===== src/rtl/dmem_arbiter.sv =====
// Round-robin arbiter sharing the single-port data memory between the core's
// load/store port and a DMA port issuing locked, auto-incrementing bursts.
module dmem_arbiter #(
  parameter int ADDR_W = 32,
  parameter int DATA_W = 32,
  parameter int LEN_W  = 4
) (
  input  logic              CLK,
  input  logic              RESET_N,
  input  logic              CPU_REQ,
  input  logic              CPU_WE,
  input  logic [ADDR_W-1:0] CPU_ADDR,
  input  logic [DATA_W-1:0] CPU_WDATA,
  output logic              CPU_GNT,
  output logic              CPU_STALL,
  output logic [DATA_W-1:0] CPU_RDATA,
  input  logic              DMA_REQ,
  input  logic              DMA_WE,
  input  logic [ADDR_W-1:0] DMA_ADDR,
  input  logic [LEN_W-1:0]  DMA_LEN,
  input  logic [DATA_W-1:0] DMA_WDATA,
  output logic              DMA_GNT,
  output logic [DATA_W-1:0] DMA_RDATA,
  output logic              DMA_DONE,
  output logic              MEM_WE,
  output logic [ADDR_W-1:0] MEM_ADDR,
  output logic [DATA_W-1:0] MEM_WDATA,
  input  logic [DATA_W-1:0] MEM_RDATA
);

  typedef enum logic {
    ST_IDLE,
    ST_BURST
  } state_t;

  state_t              state_q, state_d;
  logic                last_dma_q, last_dma_d;
  logic [LEN_W-1:0]    remain_q, remain_d;
  logic [ADDR_W-1:0]   baddr_q, baddr_d;
  logic                bwe_q, bwe_d;
  logic                done_q, done_d;
  logic                cpu_gnt, dma_gnt;

  always_ff @(posedge CLK or negedge RESET_N) begin
    if (!RESET_N) begin
      state_q    <= ST_IDLE;
      last_dma_q <= 1'b1;
      remain_q   <= '0;
      baddr_q    <= '0;
      bwe_q      <= 1'b0;
      done_q     <= 1'b0;
    end else begin
      state_q    <= state_d;
      last_dma_q <= last_dma_d;
      remain_q   <= remain_d;
      baddr_q    <= baddr_d;
      bwe_q      <= bwe_d;
      done_q     <= done_d;
    end
  end

  always_comb begin
    state_d    = state_q;
    last_dma_d = last_dma_q;
    remain_d   = remain_q;
    baddr_d    = baddr_q;
    bwe_d      = bwe_q;
    done_d     = 1'b0;
    cpu_gnt    = 1'b0;
    dma_gnt    = 1'b0;
    MEM_WE     = 1'b0;
    MEM_ADDR   = '0;
    MEM_WDATA  = '0;
    // Grants are suppressed while reset is held so the memory sees no access.
    if (RESET_N) begin
      unique case (state_q)
        ST_IDLE: begin
          if (CPU_REQ && (!DMA_REQ || last_dma_q)) begin
            cpu_gnt    = 1'b1;
            last_dma_d = 1'b0;
            MEM_WE     = CPU_WE;
            MEM_ADDR   = CPU_ADDR;
            MEM_WDATA  = CPU_WDATA;
          end else if (DMA_REQ) begin
            dma_gnt    = 1'b1;
            last_dma_d = 1'b1;
            MEM_WE     = DMA_WE;
            MEM_ADDR   = DMA_ADDR;
            MEM_WDATA  = DMA_WDATA;
            bwe_d      = DMA_WE;
            baddr_d    = DMA_ADDR + ADDR_W'(4);
            remain_d   = DMA_LEN;
            if (DMA_LEN == '0) done_d = 1'b1;
            else               state_d = ST_BURST;
          end
        end
        ST_BURST: begin
          dma_gnt   = 1'b1;
          MEM_WE    = bwe_q;
          MEM_ADDR  = baddr_q;
          MEM_WDATA = DMA_WDATA;
          baddr_d   = baddr_q + ADDR_W'(4);
          remain_d  = remain_q - LEN_W'(1);
          if (remain_q == LEN_W'(1)) begin
            state_d = ST_IDLE;
            done_d  = 1'b1;
          end
        end
        default: state_d = ST_IDLE;
      endcase
    end
  end

  assign CPU_GNT   = cpu_gnt;
  assign DMA_GNT   = dma_gnt;
  assign CPU_STALL = CPU_REQ & ~cpu_gnt;
  assign CPU_RDATA = cpu_gnt ? MEM_RDATA : '0;
  assign DMA_RDATA = dma_gnt ? MEM_RDATA : '0;
  assign DMA_DONE  = done_q;

endmodule


===== config.mk =====
export PLATFORM = ihp-sg13g2
export DESIGN_NAME = dmem_arbiter
export DESIGN_NICKNAME = d
export VERILOG_FILES = /design/src/rtl/dmem_arbiter.sv
export SDC_FILE = /design/constraint.sdc
export NUM_CORES = 1
export LEC_CHECK = 0
export BUFFER_PORTS_ARGS = -buffer_cell sg13g2_buf_4
export CAP_MARGIN = 40
export CORE_MARGIN = 22
export CORE_UTILIZATION = 43
export DETAILED_ROUTE_END_ITERATION = 7
export GPL_ROUTABILITY_DRIVEN = 1
export PLACE_DENSITY = 0.9
export SYNTH_ARGS = -nofsm -noshare
export SYNTH_HDL_FRONTEND = slang
export SYNTH_SLANG_ARGS = --single-unit

===== constraint.sdc =====
create_clock -name CLK -period 1.62 [get_ports CLK]
set_input_delay 0.081 -clock CLK [delete_from_list [all_inputs] [get_ports CLK]]
set_output_delay 0.081 -clock CLK [all_outputs]
set_load 0.02 [all_outputs]

* After elaboration in Yosys (flattened, before gate mapping)
Index checks and enable logic that the tools add are counted.
** Storage, ports and cells
- Input port bits :: 170
- Logic and storage cells :: 64
- Flip-flop bits (word level) :: 40
** Cells by class
- Muxes and demuxes :: 40
- Bitwise operators :: 4
- Equality and inequality tests :: 3
- Add/subtract/negate cells :: 3
- Reductions and logical operators :: 8
** Operator list (number)
- $mux W32 :: 10
- $pmux W32 S2 :: 3
- $add A32 B3 Y32 const B :: 2
- $mux W1 :: 20
- $mux W4 :: 2
- $pmux W1 S2 :: 4
- $pmux W4 S2 :: 1
- $reduce_and A3 Y1 :: 2
- $eq A4 B1 Y1 const B :: 1
- $logic_not A4 Y1 :: 1
- $ne A2 B2 Y1 const B :: 2
- $reduce_and A4 Y1 :: 1
- $sub A4 B1 Y4 const B :: 1
- $not A1 Y1 :: 3
- $reduce_bool A2 Y1 :: 1
- $and A1 B1 Y1 :: 1
- $logic_and A1 B1 Y1 :: 1
- $logic_not A1 Y1 :: 1
- $logic_or A1 B1 Y1 :: 1

* Longest topological paths before layout
Gate-level depths: netlist of run 1.
- Depth in word-level cells :: 8
- Depth in mapped cells :: 10
- Depth with buffers taken out :: 7

* Worst setup path before layout of run 1
OpenSTA, ideal clock, no wires.
- Path kind :: reg2reg
- From :: reg state_q
- To :: reg baddr_q[31]
- Arrival time :: 1.378 ns
- Cell stages (with the launch flop) :: 9
- Data required time :: 1.481 ns
- Path slack :: 0.103 ns
- Setup time :: 0.139 ns
- Path through :: dfrbpq_1 > buf_8 > mux2_1 > nand2_2 > or3_1 > buf_1 > nor4_1 > mux2_1 > a221oi_1
** On the way
- Cells in the longest elaborated chain, start to end :: 3
- Elaborated cells on any way between the ends :: 5
- Classes of those cells :: eq/ne: 2; mux: 1; bitwise: 1; reduce/logical: 1
** RTL lines
- start, declared :: line 36 : state_t state_q, state_d;
- start signal, assigned :: line 53 : state_q <= state_d;
- $not A1 Y1 (no source line)
- $ne A2 B2 Y1 (no source line)
- $reduce_and A3 Y1 (no source line)
- end signal, assigned :: line 56 : baddr_q <= baddr_d;
- end, declared :: line 39 : logic [ADDR_W-1:0] baddr_q, baddr_d;
Several ways; a longest one is shown, not always the timed one.
A chain may end at the register's enable or synchronous reset.

* Worst setup path in the final report of run 1
- From :: reg state_q
- To :: reg baddr_q[15]
The elaborated chain is that of the path after synthesis.

==> results.toml, run 1 <==
[clock_tree]
root_buffer = "buf_4"
clockBufferDepth = 2
h-tree-depth = 3
cts_tree = "built"
clock_latency_ps = 230
clk_pin_slew_worst_paths_ps = 50
cts.sinks = 40
cts_inserted_buffers = 9

[power]
power-per-cell-area_mw_per_mm2 = 435
leakagePower_nw = 457
total_power_mw = 5.92
ir_drop_v = 0.0181

[sta]
setup-violations-final = 9
fin_crit_sh_pct = 104
rsz0062_at_grt = "yes"
fin_skew_ps = 6.85
finalWorstSetupSlack_ps = -57.1
drv_fanout = 0
slew_headroom_pct = 89.4
slew_viol_final = 0
fmax_mhz = 596
hold_violations = 0
tightest_slew_ps = 265
fin_crit_ps = 1680

[logic_synthesis]
ys_types = 34
syn_avg_cell_area_sq_um = 11.8
ys_seq_area_share_pct = 23.7
synthCells = 702
synth_nets = 872
yosysWarnings = 1
yosys_register_bits = 40
syn_area_sq_mm = 0.00826

[finish]
mostFrequentLayoutCells = "buf_4, inv_1, a22oi_1"
fin_nets = 1261
utilization_pct = 72.5
diodes = 0
seq_area_sq_mm = 0.00196
mostFrequentLayoutCell = "buf_4"
layout-drive-gt1-share_pct = 35.9
n_fill_cell = 869
multiInputGateArea_sq_mm = 0.00529
synthToLayoutAreaGrowth_pct = 65.1

[place]
io_buffers = 302
hpwlAfterDp_mm = 27.9
place_congestion = 0.652

[setup_path]
slowest_delay_ps = 250
cp.required_ps = 1720
reg2reg_slack_ps = -60
path_class = "flip-flop to flip-flop"
worstPathArrival_ps = 1780
path_cells = "buf_8, and4_1, a22oi_1, buf_2, nor4_2, buf_2, buf_1, nand4_1, a21oi_1, a221oi_1"
crit_top_cell = "buf_2"
path_delay_family = "buffers and inverters"
endpoint_kind = "flip-flop"
path_buf_inv = 4
critPathSlowestCell = "dfrbpq_2"
rr_endpoint = "baddr_q[15]"
worstSetupStartpointType = "flip-flop"
rr_startpoint = "state_q"
r2r_cells = 10
cp_max_fo = 7

[routing]
viasPerCell = 6.05
wl_per_cell_um = 30.4
ant_nets = 0
routed_wl_mm = 33.1
remaining_drc_errors = 0
num_vias = 6590
drtIter0Drc = 428
drtPass1Iterations = 5

[hold_path]
hold_class = "input port to flip-flop"
min_from = "DMA_WE"
whs_endpoint = "bwe_q"
hold_depth = 3

[grt]
grt-ovfl-total = 0
grt_pass1_wl_mm = 47.1
grt_use_total_pct = 12.7
grt_start_max_net_pins = 9
antenna_found_initial = 0
grt_pass1_vias = 6198

[run]
drv.max_cap_violation_count = 0

[die]
fp.dieH_um = 183
ios = 303
nWellTaps = 0
rows = 36
fp.dieArea_sq_mm = 0.0333
fp.coreArea_sq_mm = 0.0188
die_w_um = 183
floorplan.initialDensity_pct = 43.9

[outcome]
status = "finished with violations"
violations = "setup timing"
-- power by group --
group | internal, mW | total [mW] | switching, mW
Sequential | 1.90 | 2.19 | 0.291
Combinational | 1.59 | 3.30 | 1.71
Clock | 0.204 | 0.437 | 0.233
Total | 3.69 | 5.92 | 2.23
-- Yosys cell counts --
| cell type | count | area, sq um |
|---|---|---|
| or2_1 | 3 | 27.2 |
| nor2b_1 | 8 | 72.6 |
| a21o_1 | 7 | 88.9 |
| or3_1 | 5 | 63.5 |
| nor2_2 | 1 | 10.9 |
| nand2_2 | 1 | 10.9 |
| nand4_1 | 14 | 152 |
| nand2_1 | 52 | 377 |
| or4_1 | 2 | 29.0 |
| nor3_2 | 1 | 16.3 |
| nand2b_1 | 7 | 63.5 |
| and4_1 | 3 | 43.5 |
| nor4_2 | 4 | 87.1 |
| nor2_1 | 38 | 276 |
| a22oi_1 | 91 | 987 |
| a21oi_1 | 25 | 227 |
| nand3b_1 | 9 | 114 |
| mux2_1 | 18 | 327 |
| a221oi_1 | 21 | 305 |
| buf_8 | 2 | 47.2 |
| buf_16 | 1 | 45.4 |
| buf_1 | 46 | 334 |
| and2_1 | 80 | 726 |
| buf_4 | 3 | 43.5 |
| o21ai_1 | 50 | 454 |
| xor2_1 | 10 | 145 |
| and3_1 | 6 | 76.2 |
| inv_1 | 92 | 501 |
| nor4_1 | 9 | 98.0 |
| xnor2_1 | 12 | 174 |
| buf_2 | 14 | 127 |
| nand3_1 | 17 | 154 |
| dfrbpq_1 | 40 | 1960 |
| nor3_1 | 10 | 90.7 |
-- tightest hold or removal path: cells and delay by family --
family / cells / cell delay, ps
AO/OA/AOI/OAI: 1 / 40
buffers and inverters: 1 / 60
AND/OR/NAND/NOR: 1 / 30
-- area by class of cell --
| cell class | count | share of cell area, % |
|---|---|---|
| clock buffers | 9 | 0.958 |
| repair buffers | 444 | 42.2 |
| inverters | 92 | 3.69 |
| multi-input cells | 504 | 38.8 |
| flip-flops and latches | 40 | 14.4 |
-- sequential cells by signal, indices dropped and copies added, names as in the netlist --
register    count
baddr_q        32
last_dma_q      1
bwe_q           1
state_q         1
DMA_DONE        1
remain_q        4
-- how the worst max path moves through the flow --
stage / startpoint / endpoint / slack (ps) / cells after the start
6_report: state_q / baddr_q[15] / -60 / 10
3_3_place_gp: state_q / baddr_q[26] / -5 / 8
5_1_grt: state_q / baddr_q[15] / -170 / 10
4_1_cts: state_q / baddr_q[22] / 0.2 / 9
2_1_floorplan: state_q / baddr_q[31] / 100 / 8
3_5_place_dp: state_q / baddr_q[26] / -80 / 8
-- per-stage QoR --
stage	cell area, sq um	setup TNS (ps)	hold slack [ps]	std cells	setup slack [ps]
finish	13600	-168	17.1	1089	-57.1
global route	13600	-2530	10.7	1089	-173
CTS	13200	0	1.28	1060	0.211
detailed placement	13000	-548	256	1048	-78.1
global placement	13000	-4.95	251	1048	-4.95
floorplan	8260	0	160	702	103
-- logic make-up (layout without fill, tap and decap cells) --
logic type / Yosys count / count (layout) / share of synthesized area [%]
simple gates: 270 / 270 / 30.2
compound gates: 194 / 194 / 25.0
buf+inv: 158 / 545 / 13.3
flops: 40 / 40 / 23.7
xor+xnor: 22 / 22 / 3.87
mux: 18 / 18 / 3.96
-- layer usage --
metal   global-route usage [%]  share of wire [%]  routed length [um]  vias up
Metal5                       0               0.11                  36        -
Metal4                   0.704                5.8                1920        7
Metal3                    18.9                 41               13700      301
Metal2                    32.9                 53               17500     3038
Metal1                       -                  -                   -     3244
-- timing repair --
| item | in CTS | in global routing |
|---|---|---|
| gates resized for setup | 16 | 49 |
| setup buffers | 3 | 30 |
| cloned | 0 | 0 |
| hold buffers | 0 | 0 |
| pin swaps | 3 | 28 |
| setup endpoints to repair | 113 | 110 |
(Power assumes the default switching activity.)
==> run 2, diff against run 1 <==
Settings changed: MAX_ROUTING_LAYER set to Metal4.
==> results.toml, run 2 (same netlist as run 1, synthesis figures left out) <==
[outcome]
status = "finished with violations"
violations = "setup timing"

[grt]
grt_pass1_vias = 6239
grt-ovfl-total = 0
grt_use_total_pct = 17.6
antenna_found_initial = 0
grt_start_max_net_pins = 9
grt_pass1_wl_mm = 47.2

[hold_path]
whs_endpoint = "bwe_q"
min_from = "DMA_WE"
hold_depth = 3
hold_class = "input port to flip-flop"

[power]
power-per-cell-area_mw_per_mm2 = 435
p_int_mw = 3.69
ir_drop_v = 0.0180
total_power_mw = 5.93
p_seq_share_pct = 36.8
leakagePower_nw = 458
clkPwrFrac_pct = 7.4
netSwitchingFraction_pct = 37.7
switchingPower_mw = 2.24
p_comb_share_pct = 55.8

[setup_path]
worstPathArrival_ps = 1780
cp.required_ps = 1730
path_class = "flip-flop to flip-flop"
endpoint_kind = "flip-flop"
reg2reg_slack_ps = -60
worstSetupStartpointType = "flip-flop"
cp_max_fo = 7
rr_endpoint = "baddr_q[15]"
rr_startpoint = "state_q"
r2r_cells = 10

[sta]
hold_violations = 0
fin_setup_tns_ps = -246
slew_viol_final = 0
rsz0062_at_grt = "yes"
finalWorstSetupSlack_ps = -56.3
slew_headroom_pct = 89.1
fin_skew_ps = 8.84
fin_crit_ps = 1680
tightest_slew_ps = 272
drv_fanout = 0
fin_crit_sh_pct = 103
setup-violations-final = 11
fmax_mhz = 597

[clock_tree]
clock_latency_ps = 240
cts.sinks = 40
root_buffer = "buf_4"
clk_pin_slew_worst_paths_ps = 50
h-tree-depth = 3
cts_tree = "built"
clockBufferDepth = 2
cts_inserted_buffers = 9

[finish]
multiInputGateArea_sq_mm = 0.00529
regMostFlops = "baddr_q"
fin_nets = 1261
reg_top3 = "baddr_q (32), remain_q (4)"
mostFrequentLayoutCell = "buf_4"
layout-drive-gt1-share_pct = 36.0
synthToLayoutAreaGrowth_pct = 65.1
fin_area_sq_mm = 0.0136
seq_area_sq_mm = 0.00196
largest_reg_flops = 32
n_fill_cell = 862
fin_cells = 1089
diodes = 0
mostFrequentLayoutCells = "buf_4, inv_1, a22oi_1"

[die]
rows = 36
die_w_um = 183
nWellTaps = 0
fp.dieH_um = 183
fp.dieArea_sq_mm = 0.0333
ios = 303
fp.coreArea_sq_mm = 0.0188
floorplan.initialDensity_pct = 43.9

[routing]
routed.top_layer = "Metal4"
drtPass1Iterations = 5
wl_per_cell_um = 30.4
wl_metal4_mm = 2.40
remaining_drc_errors = 0
drtIter0Drc = 489
ant_nets = 0
wl_metal3_mm = 13.6
routed_wl_mm = 33.1
viasPerCell = 6.15
num_vias = 6698
metal2_length_mm = 17.1

[place]
hpwlAfterDp_mm = 27.9
place_congestion = 0.826
place_area_sq_mm = 0.0130
pre_cts_ws_ps = -78.1
io_buffers = 302
post-place-cells = 1048

[run]
drv.max_cap_violation_count = 0
## run 2: stage by stage
stage / utilization, % / hold WS (ps)
after floorplan: - / 160
after global placement: 69.1 / 251
after detailed placement: 69.1 / 256
after CTS: 70.2 / 1.28
after global routing: 72.5 / 10.8
final: 72.5 / 12.9
## run 2: routing by layer
metal	GRT usage, %	vias to the layer above
Metal2	33.0	3085
Metal5	-	-
Metal4	0.664	0
Metal3	18.9	364
Metal1	-	3249
## run 2: what timing repair did
action | in CTS | in global routing
resized for setup | 16 | 50
pin swaps | 3 | 27
setup buffers | 3 | 30
hold buffers | 0 | 0
endpoints found under the setup margin | 113 | 110
## run 2: power groups by stage
| stage | registers [mW] | clock network, mW | logic, mW |
|---|---|---|---|
| after detailed placement | 2.18 | 0 | 3.10 |
| after floorplan | 2.07 | 0 | 1.88 |
| after CTS | 2.17 | 0.440 | 3.13 |
| final | 2.18 | 0.440 | 3.30 |
| after global placement | 2.17 | 0 | 3.02 |
| after global routing | 2.21 | 0.475 | 3.58 |
## run 2: layout make-up
| cell class | count | area share, % |
|---|---|---|
| clock buffers | 9 | 0.958 |
| multi-input cells | 504 | 38.8 |
| inverters | 92 | 3.69 |
| repair buffers | 444 | 42.2 |
| flip-flops and latches | 40 | 14.4 |
## run 2: worst max-delay path by stage
| stage | startpoint | endpoint | slack (ps) | depth (start not counted) |
|---|---|---|---|---|
| after floorplan | state_q | baddr_q[31] | 100 | 8 |
| after global placement | state_q | baddr_q[26] | -5 | 8 |
| final | state_q | baddr_q[15] | -60 | 10 |
| after detailed placement | state_q | baddr_q[26] | -80 | 8 |
| after CTS | state_q | baddr_q[22] | 0.2 | 9 |
| after global routing | state_q | baddr_q[15] | -160 | 10 |
## run 2: critical path: stages (launching register included)
cell,delay (ps)
dfrbpq_2,260
buf_8,110
and4_1,150
a22oi_1,90
buf_2,120
nor4_2,210
buf_2,170
buf_1,130
nand4_1,130
a21oi_1,120
a221oi_1,60
==> run 3, diff against run 2 <==
Settings changed: ABC_AREA set to 1, CORE_UTILIZATION 43 to 41, PLACE_DENSITY 0.9 to 0.91.
==> results.toml, run 3 <==
[clock_tree]
ctsHoldBuffers = 0
clock_latency_ps = 230
h-tree-depth = 3
cts_inserted_buffers = 9
clockBufferDepth = 2
cts.sinks = 40
root_buffer = "buf_4"
cts_tree = "built"
clk_pin_slew_worst_paths_ps = 40

[setup_path]
path_delay_family = "simple AND/OR/NAND/NOR gates"
crit_top_cell = "nor3_2"
worstPathArrival_ps = 2340
endpoint_kind = "flip-flop"
path_buf_inv = 4
path_class = "flip-flop to flip-flop"
path_cells = "buf_4, inv_16, nand2_1, nand2_2, nand3_1, nor3_2, nand4_1, nor3_2, nand4_1, nor3_2, nand4_1, buf_2, nor3_2, buf_8, nand2_2, o21ai_1, nand2b_2, nand2_2"
critPathSlowestCell = "dfrbpq_2"
cp.required_ps = 1740
slowest_delay_ps = 230
reg2reg_slack_ps = -600
worstSetupStartpointType = "flip-flop"
cp_max_fo = 8

[routing]
wl_per_cell_um = 25.2
routed_wl_mm = 28.5
remaining_drc_errors = 0
viasPerCell = 5.12
drtIter0Drc = 348
wl_metal4_mm = 1.60
num_vias = 5783
drtPass1Iterations = 4
wl_metal3_mm = 12.5
metal2_length_mm = 14.3
ant_nets = 0

[logic_synthesis]
yosysMostFrequentCell = "inv_1"
yosys.area.top_type = "dfrbpq_1"
yosys_register_bits = 40
yosysTopAreaCellShare_pct = 27.9
synth_commonest_cells = "inv_1, nand2_1, o21ai_1, nor2_1, a21oi_1"
synthFlopType = "dfrbpq_1"
syn_avg_cell_area_sq_um = 10.4
synthCells = 676
synthTopCellsByArea = "dfrbpq_1, o21ai_1, nand2_1, inv_1, nor2_1"
yosysWarnings = 1
ys_types = 25
syn_area_sq_mm = 0.00702
synth_nets = 846
ys_seq_area_share_pct = 27.9

[finish]
mostFrequentLayoutCell = "buf_4"
layout-drive-gt1-share_pct = 33.0
fin_nets = 1295
reg_top3 = "baddr_q (32), remain_q (4)"
regMostFlops = "baddr_q"
synthToLayoutAreaGrowth_pct = 80.7
n_fill_cell = 752
fin_cells = 1130
diodes = 0
largest_reg_flops = 32
fin_area_sq_mm = 0.0127
mostFrequentLayoutCells = "buf_4, buf_1, inv_1"
utilization_pct = 75.6

[die]
nWellTaps = 0
die_w_um = 175
floorplan.initialDensity_pct = 41.8
fp.coreArea_sq_mm = 0.0168
rows = 34
fp.dieH_um = 175
ios = 303
fp.dieArea_sq_mm = 0.0306

[sta]
drv_fanout = 0
hold_violations = 0
slew_viol_final = 0
setup-violations-final = 19
fin_skew_ps = 5.42
tightest_slew_ps = 246
finalWorstSetupSlack_ps = -601
slew_headroom_pct = 90.2
fin_crit_sh_pct = 137
rsz0062_at_grt = "yes"
fin_crit_ps = 2220
fmax_mhz = 450

[power]
total_power_mw = 7.21
power-per-cell-area_mw_per_mm2 = 568
leakagePower_nw = 385
ir_drop_v = 0.0218

[outcome]
status = "finished with violations"
violations = "setup timing"

[place]
place_congestion = 0.844
hpwlAfterDp_mm = 23.9
post-place-cells = 1084
io_buffers = 302
place_area_sq_mm = 0.0122

[grt]
antenna_found_initial = 0
grt_start_max_net_pins = 9
grt-ovfl-total = 0
grt_pass1_wl_mm = 42.8
grt_pass1_vias = 5907
grt_use_total_pct = 17.4

[hold_path]
hold_class = "input port to flip-flop"

[run]
drv.max_cap_violation_count = 0
run 3: final timing paths:
path	startpoint	to	cells after the start
max in group asynchronous	RESET_N	baddr_q[3]	4
worst min register to register	baddr_q[30]	baddr_q[30]	2
worst max-delay path	state_q	baddr_q[29]	18
min in group asynchronous	RESET_N	state_q	2
worst max register to register	state_q	baddr_q[29]	18
worst min-delay path	DMA_WE	bwe_q	3
run 3: per-layer routing:
metal   share of wire [%]  GRT usage (%)  vias to the layer above
Metal4                5.6          0.977                        0
Metal3                 44           19.2                      226
Metal1                  -              -                     3019
Metal2                 50           31.4                     2538
Metal5                  0              -                        -
run 3: cell type report:
type                            count  area [sq um]  area share (%)
Multi-Input combinational cell    455          3960            31.2
Timing Repair Buffer              476          5770            45.5
Inverter                          143           813            6.41
Sequential cell                    40          1960            15.5
Clock buffer                       16           181            1.43
run 3: where the power goes:
part / internal [mW] / switching (mW)
registers: 1.96 / 0.179
clock network: 0.252 / 0.237
logic: 2.07 / 2.52
run 3: cell families (layout without fill, tap and decap cells):
kind of cell,Yosys count,after routing,synth area share [%]
flip-flops,40,40,27.9
buffers and inverters,181,635,16.1
AO/OA/AOI/OAI,167,167,21.9
AND/OR/NAND/NOR,271,271,30.5
XOR/XNOR,15,15,3.10
multiplexers,2,2,0.517
run 3: repair_timing:
action | in CTS | in global routing
pin swaps | 6 | 1
setup endpoints to repair | 76 | 147
gates resized for setup | 12 | 19
setup buffers | 35 | 7
run 3: per-stage QoR:
| stage | hold slack, ps | setup TNS [ps] | worst slack (ps) |
|---|---|---|---|
| after floorplan | 178 | -6540 | -631 |
| after global placement | 264 | -4160 | -373 |
| final | 40.2 | -8380 | -601 |
| after detailed placement | 277 | -5080 | -434 |
| after global routing | 29.5 | -16780 | -815 |
| after CTS | 29.1 | -8490 | -451 |
run 3: tightest hold or removal path, delay by kind of cell:
| kind | cells | cell delay, ps |
|---|---|---|
| buffers and inverters | 1 | 60 |
| and+or+nand+nor | 1 | 50 |
| AOI/OAI and AO/OA | 1 | 50 |
